<file path="src/rtl/phaser_pkg.sv">
// Shared definitions for the DCM/MMCM dynamic phase-shift controller.
package phaser_pkg;

  // Per-channel stepper state codes (visible on dps_sm_vec).
  typedef enum logic [2:0] {
    IDLE     = 3'd0,
    WAIT_TMB = 3'd1,
    WAIT_DCM = 3'd2,
    INIT_DPS = 3'd3,
    INC_DEC  = 3'd4,
    WAIT_DPS = 3'd5,
    UNFIRE   = 3'd6
  } dps_state_e;

  // Phase counter width per device family.
  localparam int unsigned MXPHASE_VIRTEX2 = 6;
  localparam int unsigned MXPHASE_VIRTEX6 = 11;

  // current_phase value after reset per device family.
  localparam int unsigned PHASE_OFFSET_VIRTEX2 = 32;
  localparam int unsigned PHASE_OFFSET_VIRTEX6 = 0;

endpackage

</file>
<file path="src/rtl/phaser_chan.sv">
// One phase-shift channel: stepper FSM, frozen target, tracked phase,
// psdone watchdog and the registered DCM/VME-facing outputs.
module phaser_chan
  import phaser_pkg::*;
#(
  parameter int unsigned MXPHASE      = MXPHASE_VIRTEX6,
  parameter int unsigned PHASE_OFFSET = PHASE_OFFSET_VIRTEX6,
  parameter int unsigned MXTO         = 8,
  parameter int unsigned PS_TIMEOUT   = 200
) (
  input  logic               clock,
  input  logic               global_reset,
  input  logic               chan_reset,
  input  logic               lock_tmb,
  input  logic               lock_dcm,
  input  logic               psdone,
  input  logic               fire,
  input  logic [MXPHASE-1:0] phase,
  input  logic               wrap_en,
  output logic               psen,
  output logic               psincdec,
  output logic               busy,
  output logic [2:0]         dps_sm_vec,
  output logic               update_quad,
  output logic [MXPHASE-1:0] current_phase,
  output logic               timeout_err
);

  localparam logic [MXPHASE-1:0] PHASE_RST = MXPHASE'(PHASE_OFFSET);
  localparam logic [MXPHASE-1:0] HALF      = MXPHASE'(1) << (MXPHASE - 1);
  localparam logic [MXTO-1:0]    WD_LAST   = MXTO'(PS_TIMEOUT - 1);

  logic rst;

  dps_state_e         state_q, state_d;
  logic [MXPHASE-1:0] target_q, target_d;
  logic [MXPHASE-1:0] cur_q, cur_d;
  logic [MXTO-1:0]    wd_q, wd_d;
  logic               terr_q, terr_d;
  logic               psen_q, psen_d;
  logic               psincdec_q, psincdec_d;
  logic               uq_q, uq_d;
  logic [2:0]         sm_q, sm_d;

  logic [MXPHASE-1:0] diff;
  logic               at_target;
  logic               step_inc;

  assign rst = global_reset | chan_reset;

  // Step direction from the frozen target and the pre-step phase.
  // In wrap mode the modular distance picks the shorter way round; an exact
  // half-circle tie steps upward.
  always_comb begin
    diff      = target_q - cur_q;
    at_target = (target_q == cur_q);
    step_inc  = wrap_en ? (diff <= HALF) : (target_q > cur_q);
  end

  // Next-state, datapath and registered-output terms.
  always_comb begin
    state_d    = state_q;
    target_d   = target_q;
    cur_d      = cur_q;
    wd_d       = wd_q;
    terr_d     = terr_q;
    psen_d     = (state_q == INC_DEC);
    psincdec_d = (state_q == INC_DEC) ? step_inc : psincdec_q;
    uq_d       = (state_q == WAIT_TMB);
    sm_d       = state_q;
    case (state_q)
      IDLE: begin
        if (fire) begin
          state_d  = WAIT_TMB;
          target_d = phase;
          terr_d   = 1'b0;
        end
      end
      WAIT_TMB: begin
        if (lock_tmb) state_d = WAIT_DCM;
      end
      WAIT_DCM: begin
        if (lock_dcm) state_d = at_target ? UNFIRE : INIT_DPS;
      end
      INIT_DPS: begin
        state_d = INC_DEC;
      end
      INC_DEC: begin
        state_d = WAIT_DPS;
        cur_d   = step_inc ? cur_q + 1'b1 : cur_q - 1'b1;
        wd_d    = '0;
      end
      WAIT_DPS: begin
        if (psdone) begin
          state_d = at_target ? UNFIRE : INC_DEC;
        end else if (wd_q == WD_LAST) begin
          terr_d  = 1'b1;
          state_d = UNFIRE;
        end else begin
          wd_d = wd_q + 1'b1;
        end
      end
      UNFIRE: begin
        if (!fire) state_d = IDLE;
      end
      default: begin
        state_d = IDLE;
      end
    endcase
  end

  // Channel register bank with synchronous global/per-channel reset.
  always_ff @(posedge clock) begin
    if (rst) begin
      state_q    <= IDLE;
      target_q   <= '0;
      cur_q      <= PHASE_RST;
      wd_q       <= '0;
      terr_q     <= 1'b0;
      psen_q     <= 1'b0;
      psincdec_q <= 1'b0;
      uq_q       <= 1'b0;
      sm_q       <= '0;
    end else begin
      state_q    <= state_d;
      target_q   <= target_d;
      cur_q      <= cur_d;
      wd_q       <= wd_d;
      terr_q     <= terr_d;
      psen_q     <= psen_d;
      psincdec_q <= psincdec_d;
      uq_q       <= uq_d;
      sm_q       <= sm_d;
    end
  end

  assign psen          = psen_q;
  assign psincdec      = psincdec_q;
  assign busy          = (state_q != IDLE);
  assign dps_sm_vec    = sm_q;
  assign update_quad   = uq_q;
  assign current_phase = cur_q;
  assign timeout_err   = terr_q;

endmodule

</file>
<file path="src/rtl/phaser_multi.sv">
// Multi-channel DCM/MMCM phase-shift controller: NCH independent steppers
// sharing the TMB lock, wrap mode and clock.
module phaser_multi
  import phaser_pkg::*;
#(
  parameter int unsigned NCH          = 4,
  parameter int unsigned MXPHASE      = MXPHASE_VIRTEX6,
  parameter int unsigned PHASE_OFFSET = PHASE_OFFSET_VIRTEX6,
  parameter int unsigned MXTO         = 8,
  parameter int unsigned PS_TIMEOUT   = 200
) (
  input  logic                   clock,
  input  logic                   global_reset,
  input  logic                   lock_tmb,
  input  logic [NCH-1:0]         lock_dcm,
  output logic [NCH-1:0]         psen,
  output logic [NCH-1:0]         psincdec,
  input  logic [NCH-1:0]         psdone,
  input  logic [NCH-1:0]         fire,
  input  logic [NCH-1:0]         reset,
  input  logic [NCH*MXPHASE-1:0] phase,
  input  logic                   wrap_en,
  output logic [NCH-1:0]         busy,
  output logic                   any_busy,
  output logic [3*NCH-1:0]       dps_sm_vec,
  output logic [NCH-1:0]         update_quad,
  output logic [NCH*MXPHASE-1:0] current_phase,
  output logic [NCH-1:0]         timeout_err
);

  for (genvar i = 0; i < NCH; i++) begin : g_chan
    phaser_chan #(
      .MXPHASE      (MXPHASE),
      .PHASE_OFFSET (PHASE_OFFSET),
      .MXTO         (MXTO),
      .PS_TIMEOUT   (PS_TIMEOUT)
    ) u_chan (
      .clock         (clock),
      .global_reset  (global_reset),
      .chan_reset    (reset[i]),
      .lock_tmb      (lock_tmb),
      .lock_dcm      (lock_dcm[i]),
      .psdone        (psdone[i]),
      .fire          (fire[i]),
      .phase         (phase[i*MXPHASE +: MXPHASE]),
      .wrap_en       (wrap_en),
      .psen          (psen[i]),
      .psincdec      (psincdec[i]),
      .busy          (busy[i]),
      .dps_sm_vec    (dps_sm_vec[i*3 +: 3]),
      .update_quad   (update_quad[i]),
      .current_phase (current_phase[i*MXPHASE +: MXPHASE]),
      .timeout_err   (timeout_err[i])
    );
  end

  assign any_busy = |busy;

endmodule
</file>
<file path="config.mk">
export PLATFORM = ihp-sg13g2
export DESIGN_NAME = phaser_multi
export DESIGN_NICKNAME = d
export VERILOG_FILES = /design/src/rtl/phaser_pkg.sv /design/src/rtl/phaser_chan.sv /design/src/rtl/phaser_multi.sv
export SDC_FILE = /design/constraint.sdc
export NUM_CORES = 1
export LEC_CHECK = 0
export BUFFER_PORTS_ARGS = -buffer_cell sg13g2_buf_2
export CORE_ASPECT_RATIO = 1.25
export CORE_MARGIN = 35
export CORE_UTILIZATION = 50
export DETAILED_ROUTE_END_ITERATION = 12
export PLACE_DENSITY_LB_ADDON = 0.2
export RECOVER_POWER = 50
export SYNTH_ARGS = -nofsm -noshare
export SYNTH_HDL_FRONTEND = slang
export SYNTH_SLANG_ARGS = --single-unit
</file>
<file path="constraint.sdc">
create_clock -name clock -period 4.55 [get_ports clock]
set_input_delay 0.2275 -clock clock [delete_from_list [all_inputs] [get_ports clock]]
set_output_delay 0.2275 -clock clock [all_outputs]
set_load 0.01 [all_outputs]
</file>
# Yosys cells after proc, flatten, opt, wreduce, memory -nomap -nowiden
# Index checks and enable logic that the tools add are counted.
# totals
register_bits	160
in_bits	64
output_inout_bits	77
elab_cells	230
# classes
add_sub_neg	16
order_cmp	8
eq_ne	64
muxes	69
n_bitwise	4
n_reduce_logical	33
# ops
operator	count
3-bit case mux with 7 select lines	4
3-bit two-way mux	25
8-bit two-way mux	8
8-bit case mux with 2 select lines	4
2-bit inequality test, second input constant	24
11-bit by 1-bit adder with 11-bit output, second input constant	4
11-bit equality test	4
11-bit > comparator	4
11-bit less-or-equal comparator, second input constant	4
11-bit two-way mux	4
11-bit by 1-bit subtractor with 11-bit output, second input constant	4
11-bit subtractor	4
3-bit equality test, second input constant	12
8-bit by 1-bit adder with 8-bit output, second input constant	4
8-bit equality test, second input constant	4
3-bit by 2-bit equality test with 1-bit output, second input constant	8
5-bit AND reduction	4
1-bit two-way mux	16
4-bit AND reduction	4
2-bit nonzero test	8
3-bit by 1-bit equality test with 1-bit output, second input constant	4
3-bit logical NOT	4
3-bit by 2-bit inequality test with 1-bit output, second input constant	4
3-bit AND reduction	4
7 further kinds	25

# Depth between registers and ports, before layout
# Gate-level depths: netlist of run 1.
# depth
ltp_word	4
mapped_depth	14
mapped_depth_nobuf	10

# By module
# From an unflattened synthesis of run 1, not the netlist that was laid out.
# hier_totals
hier_cells	1225
area_unflattened_um2	18323.3
# by_module_without_submodules
mod	instances	cells_per_inst	area_each_um2	seq_area_each_um2
phaser_chan at g_chan[0].u_chan ...	3	300	4545.0	1959.6
phaser_chan at g_chan[3].u_chan	1	324	4673.8	1959.6
phaser_multi	1	1	14.5	0.0

# Least setup slack after synthesis of run 1
# No wires, ideal clock.
# synth_path
kind	reg2reg
start	reg g_chan[0].u_chan.cur_q[5]
end	reg g_chan[0].u_chan.cur_q[10]
setup_ns	0.119
arrival_time_ns	1.753
required_time_ns	4.431
path_slack_ns	2.679
stages_incl_launch_ff	13
n_path_buf	2
period_less_slack_ns	1.871
cell_sequence	dfrbpq_1 -> buf_8 -> xor2_1 -> or3_1 -> nor4_2 -> nand4_1 -> nor2b_1 -> and2_1 -> a221oi_1 -> buf_8 -> mux2_2 -> nor3_1 -> nand2b_1
# synth_between
elab_chain_cells	4
elab_cells_between_ends	7
cone_classes	add/sub: 3; order compare: 2; mux: 2
# synth_lines
item	line_no	text
from (decl)	phaser_chan.sv:37	logic [MXPHASE-1:0] cur_q, cur_d;
from (signal assigned)	phaser_chan.sv:127	cur_q <= cur_d;
11-bit subtractor	phaser_chan.sv:55	diff = target_q - cur_q;
11-bit less-or-equal comparator	phaser_chan.sv:57	step_inc = wrap_en ? (diff <= HALF) : (target_q > cur_q);
1-bit two-way mux	phaser_chan.sv:57	
11-bit two-way mux (*)	phaser_chan.sv:90	cur_d = step_inc ? cur_q + 1'b1 : cur_q - 1'b1;
# Every way passes the cells marked *; elsewhere a longest branch is shown, timed or not.
# A chain may end at the register's enable or synchronous reset.

# Worst setup path in the final report of run 1
# layout_path
start	reg g_chan[0].u_chan.cur_q[6]
end	reg g_chan[0].u_chan.cur_q[6]
# Same word-level chain as after synthesis.

==> results.md, run 1 <==
- Outcome: finished with violations
- Failing checks: fanout limit
- Cell Pwr Density: roughly 170 mW/mm^2
- Die Wd: about 240 um
- Total track usage: 0.07067
- Clock Latency Late Sink: between 0.3 and 0.4 ns
- Row Count: 55
- Hold path startpoint: phase[26]
- Comb pwr share: 0.064
- CP Cell Sequence: xor2_1 > or3_1 > nor4_2 > nand4_1 > nor2b_1 > and2_1 > a221oi_1 > buf_1 > mux2_1 > xor2_1 > nor2_1
- Core ar.: approximately 0.035 sq mm
- Most area-consuming cells after synthesis: dfrbpq_1 43%, nand2_1 6.2%, nor2_1 5.3%
- Resized Gates After CTS: 0
- Largest net degree at the start of global routing: 17
- CTS root buf: buf_8
- Top-Level Pins: 141
- Post-route cell area: 0.02160 sq mm
- Sequential power share: 0.526
- Detailed Place HPWL: 29670 um
- Diodes inserted: 0
- Final net count: between 1500 and 2000
- First-pass GRT wire length: around 57000 um
- Postcts setup bufs: 0
- Leading area contributor after synthesis: dfrbpq_1
- Synthesized area: 0.01825 sq mm
- Final Max Slew Viols: 0
- Placement Cell Area: between 0.02 and 0.025 sq mm
- RSZ-0062 raised after global routing: no
- CP required: 4.79 ns
- CP top delay family: simple AND/OR/NAND/NOR gates
- CTS max path bufs: 3
- Die height: 283.6 um
- Final worst setup slack: between 2 and 2.5 ns
- Number of port buffers: 140
- Grt ovf: 0
- Peak Freq: between 400 and 500 MHz
- Worst path most repeated cell: xor2_1
- Crit-path max cell delay: 0.31 ns
- Most used DFF post-synth: dfrbpq_1
- Final Skew: 0.004948 ns
- Clk pwr share: 0.410
- Switch share: 0.1664
- Vias per inst: approximately 5.6
- Worst Setup SP: g_chan[0].u_chan.current_phase[6]$_SDFFE_PP0P_
- Worst min path class: input pin to flop
- FILL cells: approximately 1900
- Post-synth top area share: 0.4296
- Tap cells: 0
- Max cap viols: 0
- Hold WS: 0.02951 ns
- Crit path capture type: flop
- Min Tclk post-route: between 2 and 2.5 ns
- TritonCTS clock tree: done
- Buf/Inv on CP: 1
- H-tree Lvls: 5
- R2R Path Start: g_chan[0].u_chan.current_phase[6]$_SDFFE_PP0P_
- Setup crit start kind: flop
- Final GP Congestion: 0.5061
- Initial DRC count: 509
- Pint: a little over 3000 uW
- Detailed Route WL: between 30000 and 40000 um
- Synth warn: 1
- Setup TNS: 0 ns
- Syn avg cell area: between 10 and 15 sq um
- Initial antenna violation count: 0
- Kind of critical path: flop to flop
- Routed len/inst: about 24 um
- Die area: 0.06831 sq mm
- DP Worst Slack: approximately 2.3 ns
- Final hold violations: 0
- Final Total Pwr: 3685 uW
- Sequential fraction of the synthesis area: 0.4296
- Crit path max fanout: 8
- Cts bufs inserted: 49
- Gate Count Post-Synth: around 1200
- Slew Limit Headroom: 0.7986
- Post-DRT Antenna Nets: 0
- Maximum vdd ir drop: about 2300 uV
- Vias in the first global route: about 8600
- Synth-to-layout area growth: 18.38%
- Crit share post-route: 0.5016
- Max-fanout violation count: 1
- 1st-pass router iterations: 5
- Net Sw Power: 613.2 uW
- Remaining DRCs: 0
- Leak: roughly 0.96 uW
- Clock transition at path regs: approximately 0.030 ns
- Layout cell share with drive strength beyond 1: 0.08495
- Critical Path AT: 2.53 ns
- Seq cells post-synth: 160
- Worst Tran Pin Value: a little over 0.5 ns
- Critical path's slowest cell: a221oi_1
- Setup Viol. Count Final: 0
- Via count: between 8000 and 9000
- Count of different cell masters after synthesis: 37
- CTS sink count: 160
- Initial Util: 0.5151
- Hold_buf cts: 7
[synth_stat cells, types with 3 or more instances]
master    number
o21ai_1       40
mux2_1        46
dfrbpq_1     160
and2_1        44
and4_1        12
nor2b_2        3
nor2_1       134
xnor2_1       25
or2_1         12
a21oi_1       97
inv_1         46
and3_1        12
buf_2         12
nand2b_1      46
or3_1         11
nand2_1      155
a22oi_1        9
xor2_1        33
a221oi_1      15
nor4_1        14
nand3b_1      13
nor3_1        55
buf_4          6
nand4_1       21
buf_1         80
buf_8         11
nor4_2         4
nand3_1       43
or4_1          8
nor2b_1       45
a21o_1        15
[registers in the layout (all words and copies together) (netlist names)]
signal / count
g_chan.u_chan.current_phase: 44
g_chan.u_chan.target_q: 44
g_chan.u_chan.wd_q: 32
g_chan.u_chan.dps_sm_vec: 12
g_chan.u_chan.sm_d: 12
g_chan.u_chan.psen: 4
g_chan.u_chan.psincdec: 4
g_chan.u_chan.timeout_err: 4
g_chan.u_chan.update_quad: 4
[per-layer routing]
metal / GRT usage / vias to the layer above / wire length (um)
Metal1: - / 4724 / -
Metal5: 0 / - / 35
Metal2: 0.1835 / 3763 / 21070
Metal4: 0 / 4 / 765
Metal3: 0.1067 / 138 / 15390
[area by class of cell]
class                           instances  area [sq um]  area share
Tie cell                              160          1161     0.05375
Multi-Input combinational cell        919          9108      0.4216
Inverter                               47         257.6     0.01193
Timing Repair Buffer                  207          1733     0.08021
Clock buffer                           49          1504     0.06963
Sequential cell                       160          7838      0.3628
[path summary, 6_finish.rpt]
kind | slack [ns] | depth (start not counted) | end
min | 0.03 | 3 | g_chan[2].u_chan.target_q[4]$_SDFFE_PP0P_
max | 2.27 | 11 | g_chan[0].u_chan.current_phase[6]$_SDFFE_PP0P_
max reg2reg | 2.27 | 11 | g_chan[0].u_chan.current_phase[6]$_SDFFE_PP0P_
min reg2reg | 0.29 | 2 | g_chan[0].u_chan.timeout_err$_SDFFE_PP0P_
[power groups by stage]
stage          clock, uW  sequential, uW  combinational (uW)
2_1_floorplan          0            1950                 181
3_3_place_gp           0            1960                 225
3_5_place_dp           0            1960                 227
4_1_cts             1540            1940                 231
5_1_grt             1600            1940                 260
6_report            1510            1940                 234
[cells by family (layout without fill, tap and decap cells)]
kind of cell / count (synthesis) / in the layout / share of synthesized area
multiplexers: 48 / 48 / 0.04793
flip-flops: 160 / 160 / 0.4296
AND/OR/NAND/NOR: 637 / 637 / 0.3092
AO/OA/AOI/OAI: 176 / 176 / 0.09584
other: 1 / 160 / 0.0003977
buffers and inverters: 156 / 303 / 0.07090
XOR/XNOR: 58 / 58 / 0.04614
[stage by stage]
step,std cells,utilization
final,1542,0.6098
after global routing,1542,0.6098
after CTS,1537,0.6112
after detailed placement,1481,0.5655
after global placement,1481,0.5655
after floorplan,1395,-
[cell usage in the layout, fill, tap and decap left out]
cell	instances
dfrbpq_1	160
tiehi	160
nand2_1	155
nor2_1	134
buf_1	128
a21oi_1	97
buf_2	67
nor3_1	55
inv_1	46
nand2b_1	46
mux2_1	46
nor2b_1	45
and2_1	44
nand3_1	43
o21ai_1	40
xor2_1	33
buf_8	33
xnor2_1	25
nand4_1	21
buf_16	16
a221oi_1	15
a21o_1	15
nor4_1	14
nand3b_1	13
or2_1	12
and4_1	12
and3_1	12
dlygate4sd3_1	12
or3_1	11
a22oi_1	9
or4_1	8
nor4_2	4
nor2b_2	3
nor3_2	2
nor2_2	2
mux2_2	2
inv_2	1
nand2b_2	1
[worst min-delay path, stage by stage]
cell,delay [ns]
buf_2,0.06
nand2_1,0.03
a21oi_1,0.05
No activity file was read; power rests on OpenSTA's default activity.
==> run 2, diff against run 1 <==
- ABC_AREA: unset -> 1
- clock period: 4.55 -> 2.1 ns (I/O delays scaled with it)
==> results.md, run 2 <==
- Outcome: finished with violations
- Failing checks: fanout limit, setup timing
- Detailed Place HPWL: just over 30000 um
- Die area: between 0.06 and 0.07 sq mm
- Die Wd: 236.3 um
- Sequential fraction of the synthesis area: 0.4534
- R2R Path Start: g_chan[2].u_chan.target_q[3]$_SDFFE_PP0P_
- Synthesized area: about 0.017 sq mm
- Hold WS: between 0.02 and 0.03 ns
- First-pass GRT wire length: ~63000 um
- Most frequent cells in the layout: 310 x buf_1, 166 x inv_1, 160 x tiehi
- Number of port buffers: between 100 and 150
- Cts bufs inserted: 49
- Max cap viols: 0
- Post-route cell area: ~0.024 sq mm
- WL Metal4: 2274 um
- Final worst setup slack: -0.3378 ns
- H-tree Lvls: 5
- Pint: roughly 7000 uW
- Core ar.: ~0.034 sq mm
- Setup TNS: -2.123 ns
- Initial Util: 0.5100
- Worst path most repeated cell: nand2_2
- Largest net degree at the start of global routing: 17
- CP top delay family: simple AND/OR/NAND/NOR gates
- Crit path capture type: flop
- Initial DRC count: 582
- Final net count: between 1500 and 2000
- Buf/Inv on CP: 2
- Count leader, synth: nand2_1
- Gate Count Post-Synth: ~1300
- Kind of critical path: flop to flop
- Metal3 WL: 16360 um
- RSZ-0062 raised after global routing: yes
- Sequential power share: 0.488
- Leading area contributor after synthesis: dfrbpq_1
- Via count: approximately 10000
- Highest metal layer with signal wires: Metal4
- Cell Pwr Density: 364.9 mW/mm^2
- Tap cells: 0
- Initial antenna violation count: 0
- Post-synth top area share: 0.4534
- Post-DRT Antenna Nets: 0
- Count of different cell masters after synthesis: 34
- Final Max Slew Viols: 0
- Remaining DRCs: 0
- Post-synth top cells: 187 x nand2_1, 177 x inv_1, 160 x dfrbpq_1
- Critical Path AT: 2.68 ns
- 1st-pass router iterations: 5
- Top-Level Pins: 141
- Max-fanout violation count: 1
- Final Skew: between 0.007 and 0.008 ns
- Worst Tran Pin Value: about 0.3 ns
- Worst min path class: input pin to flop
- Switch share: 0.2005
- Clock Latency Late Sink: around 0.37 ns
- DP Worst Slack: -0.1285 ns
- Clock transition at path regs: about 0.030 ns
- Total track usage: 0.08174
- Vias per inst: around 5.3
- Die height: around 280 um
- Synth-to-layout area growth: 38.70%
- Maximum vdd ir drop: 6310 uV
- Diodes inserted: 0
- Leak: about 0.77 uW
- Seq cells post-synth: 160
- CTS max path bufs: 3
- Comb pwr share: 0.136
- Final GP Congestion: 0.5296
- Setup Viol. Count Final: 15
- Vias in the first global route: ~9600
- Most used DFF post-synth: dfrbpq_1
- Min Tclk post-route: about 2.4 ns
- Crit-path max cell delay: ~0.19 ns
- Final hold violations: 0
- Slew Limit Headroom: 0.8807
- Placement Cell Area: roughly 0.021 sq mm
- Setup crit start kind: flop
- Row Count: between 50 and 60
- TritonCTS clock tree: done
- Layout cell share with drive strength beyond 1: 0.1607
- Clk pwr share: 0.376
- Routed len/inst: about 22 um
- Peak Freq: 410.2 MHz
- Net Sw Power: between 1500 and 2000 uW
- Detailed Route WL: 42000 um
- Syn avg cell area: 13.41 sq um
- Worst Setup SP: g_chan[2].u_chan.target_q[3]$_SDFFE_PP0P_
- Final Total Pwr: a little under 9000 uW
- Synth warn: 1
- Hold path startpoint: reset[2]
- CP required: approximately 2.4 ns
- Critical path's slowest cell: dfrbpq_1
- Wl on Metal2: 23370 um
- Crit share post-route: 1.161
- Most area-consuming cells after synthesis: dfrbpq_1 45%, nand2_1 7.9%, o21ai_1 6.9%
- Commonest non-fill, non-tap cell in the layout: buf_1
- CTS sink count: 160
- Grt ovf: 0
- CTS root buf: buf_8
- Crit path max fanout: 3
==> run 2: power groups by stage <==
| stage | clock [uW] | combinational [uW] | sequential (uW) |
|---|---|---|---|
| 6_report | 3290 | 1190 | 4270 |
| 5_1_grt | 3450 | 1310 | 4270 |
| 4_1_cts | 3330 | 1110 | 4260 |
| 3_5_place_dp | 0 | 954 | 4300 |
| 3_3_place_gp | 0 | 935 | 4290 |
| 2_1_floorplan | 0 | 647 | 4290 |
==> run 2: cells by family after synthesis <==
family,after synthesis,synth area share
AO/OA/AOI/OAI,290,0.1580
buffers and inverters,251,0.09131
flip-flops,160,0.4534
XOR/XNOR,43,0.03610
other,1,0.0004198
AND/OR/NAND/NOR,544,0.2608
==> run 2: cell type report <==
| type | instances | area (sq um) |
|---|---|---|
| sequential | 160 | 7878 |
| inverter | 194 | 1129 |
| fill | 1653 | 9919 |
| timing repair buffer | 476 | 4199 |
| clock buffer | 50 | 1511 |
| multi-input combinational | 877 | 8103 |
| tie | 160 | 1161 |
==> run 2: path summary, 6_finish.rpt <==
path | to | slack, ns | depth (start not counted)
hold / removal | g_chan[2].u_chan.target_q[0]$_SDFFE_PP0P_ | 0.03 | 4
setup reg to reg | g_chan[2].u_chan.current_phase[10]$_SDFFE_PP0P_ | -0.34 | 28
setup / recovery | g_chan[2].u_chan.current_phase[10]$_SDFFE_PP0P_ | -0.34 | 28
hold reg to reg | g_chan[0].u_chan.timeout_err$_SDFFE_PP0P_ | 0.28 | 2
==> run 2: repair_timing <==
| item | in CTS | in global routing |
|---|---|---|
| setup buffers | 51 | 31 |
| pin swaps | 23 | 35 |
| hold buffers | 52 | 0 |
| endpoints found under the setup margin | 14 | 29 |
| hold endpoints to repair | 48 | 0 |
| gates resized for setup | 38 | 71 |
==> run 2: through the flow <==
stage | utilization | instances
detailed placement | 0.6143 | 1748
CTS | 0.6988 | 1900
floorplan | - | 1448
global route | 0.7074 | 1917
global placement | 0.6143 | 1748
finish | 0.7074 | 1917
==> run 2: worst min-delay path, cell delays in order <==
cell     delay (ns)
buf_2          0.05
nor2_1         0.09
o21ai_1        0.07
a21oi_1        0.04
==> run 2: routing by layer <==
layer   up-vias  GRT usage
Metal5        -          0
Metal3      348     0.1148
Metal1     5418          -
Metal4        0   0.002102
Metal2     4408     0.2209
==> run 3, diff against run 2 <==
- SKIP_LAST_GASP: unset -> 1
==> results.md, run 3 (synthesis gave the netlist of run 2 again) <==
- Clock Latency Late Sink: about 0.37 ns
- Remaining DRCs: 0
- Layout cell share with drive strength beyond 1: 0.1552
- Critical path's slowest cell: dfrbpq_1
- Initial antenna violation count: 0
- 1st-pass router iterations: 5
- Worst Tran Pin Value: roughly 0.3 ns
- Final Total Pwr: between 8000 and 9000 uW
- Layout Cells excl Fill: approximately 1900
- Diodes inserted: 0
- Final hold violations: 0
- Die height: 277.9 um
- CTS max path bufs: 3
- Post-route cell area: ~0.024 sq mm
- Hold WS: 0.02858 ns
- Most frequent cells in the layout: 312 x buf_1, 164 x inv_1, 160 x tiehi
- Cts bufs inserted: 49
- Worst min path class: input pin to flop
- Row Count: 54
- Tap cells: 0
- Maximum vdd ir drop: about 6400 uV
- Number of port buffers: 140
- Post-DRT Antenna Nets: 0
- Initial DRC count: between 500 and 600
- RSZ-0062 raised after global routing: yes
- Crit path max fanout: 3
- Die area: about 0.066 sq mm
- Final net count: around 2000
- CTS root buf: buf_8
- Vias per inst: roughly 5.3
- Final Skew: between 0.006 and 0.007 ns
- Peak Freq: between 400 and 500 MHz
- Critical Path AT: approximately 2.7 ns
- Largest net degree at the start of global routing: 17
- Crit-path max cell delay: between 0.15 and 0.2 ns
- First-pass GRT wire length: 63040 um
- CP required: 2.35 ns
- Grt ovf: 0
- Routed len/inst: ~22 um
- Crit share post-route: 1.186
- Leak: approximately 0.77 uW
- Core ar.: about 0.034 sq mm
- Kind of critical path: flop to flop
- Commonest non-fill, non-tap cell in the layout: buf_1
- Synth-to-layout area growth: 38.41%
- Worst path most repeated cell: nand2_2
- H-tree Lvls: 5
- Detailed Route WL: roughly 42000 um
- Via count: 10180
- Vias in the first global route: 9640
- Slew Limit Headroom: 0.8809
- Crit path capture type: flop
- Min Tclk post-route: between 2 and 2.5 ns
- Detailed Place HPWL: roughly 31000 um
- Die Wd: 236.3 um
- Outcome: finished with violations
- Top-Level Pins: about 140
- Final worst setup slack: -0.3911 ns
- Failing checks: fanout limit, setup timing
- Setup crit start kind: flop
- Placed Instances: about 1700
- Setup Viol. Count Final: 17
- FILL cells: approximately 1700
- Total track usage: 0.08174
- Final Max Slew Viols: 0
- Initial Util: 0.5100
- Final GP Congestion: between 0.5 and 0.6
- Max cap viols: 0
- Placement Cell Area: roughly 0.021 sq mm
- Clock transition at path regs: around 0.030 ns
- Max-fanout violation count: 1
- TritonCTS clock tree: done
- CTS sink count: 160
- Cell Pwr Density: 365.7 mW/mm^2
[run 3: per-stage QoR]
stage                     TNS, ns    util  setup slack [ns]
after detailed placement  -0.6711  0.6143           -0.1285
final                      -2.274  0.7059           -0.3911
after floorplan                 0       -          0.002885
after global placement    -0.2192  0.6143           -0.1083
after CTS                 -0.4008  0.6987          -0.05668
after global routing       -6.747  0.7059           -0.5578
[run 3: cell type report]
| type | count | area (sq um) | area share |
|---|---|---|---|
| sequential | 160 | 7873 | 0.3290 |
| inverter | 194 | 1132 | 0.04731 |
| timing repair buffer | 473 | 4168 | 0.1742 |
| clock buffer | 50 | 1511 | 0.06316 |
| tie | 160 | 1161 | 0.04853 |
| multi-input combinational | 877 | 8085 | 0.3379 |
[run 3: what timing repair did]
item,in CTS,in global routing
pin swaps,22,38
endpoints found under the hold margin,48,0
setup buffers,51,27
setup endpoints to repair,14,29
hold buffers,52,0
resized for setup,37,68
[run 3: worst max-delay path, delay by kind of cell (launching register included)]
family	cells	cell delay (ns)
simple gates	21	1.61
compound gates	2	0.24
buf+inv	5	0.34
flops	1	0.18
[run 3: power by group]
group / total, uW / internal (uW) / switching [uW]
logic: 1190 / 500 / 688
clock network: 3300 / 2260 / 1030
registers: 4270 / 4230 / 35.8
total: 8750 / 6990 / 1760
[run 3: worst paths after layout]
kind                                                                startpoint                                              end  slack (ns)  cells after the start
worst min-delay path                                                  reset[2]        g_chan[2].u_chan.target_q[0]$_SDFFE_PP0P_        0.03                      4
worst min register to register       g_chan[0].u_chan.timeout_err$_SDFFE_PP0P_        g_chan[0].u_chan.timeout_err$_SDFFE_PP0P_        0.28                      2
worst max-delay path            g_chan[2].u_chan.current_phase[5]$_SDFFE_PP0P_  g_chan[2].u_chan.current_phase[10]$_SDFFE_PP0P_       -0.39                     28
worst max register to register  g_chan[2].u_chan.current_phase[5]$_SDFFE_PP0P_  g_chan[2].u_chan.current_phase[10]$_SDFFE_PP0P_       -0.39                     28
[run 3: per-layer routing]
layer	wire [um]	vias to the layer above	global-route usage
Metal5	0	-	0
Metal4	2007	2	0.002102
Metal3	16390	330	0.1148
Metal2	23670	4437	0.2209
Metal1	-	5415	-
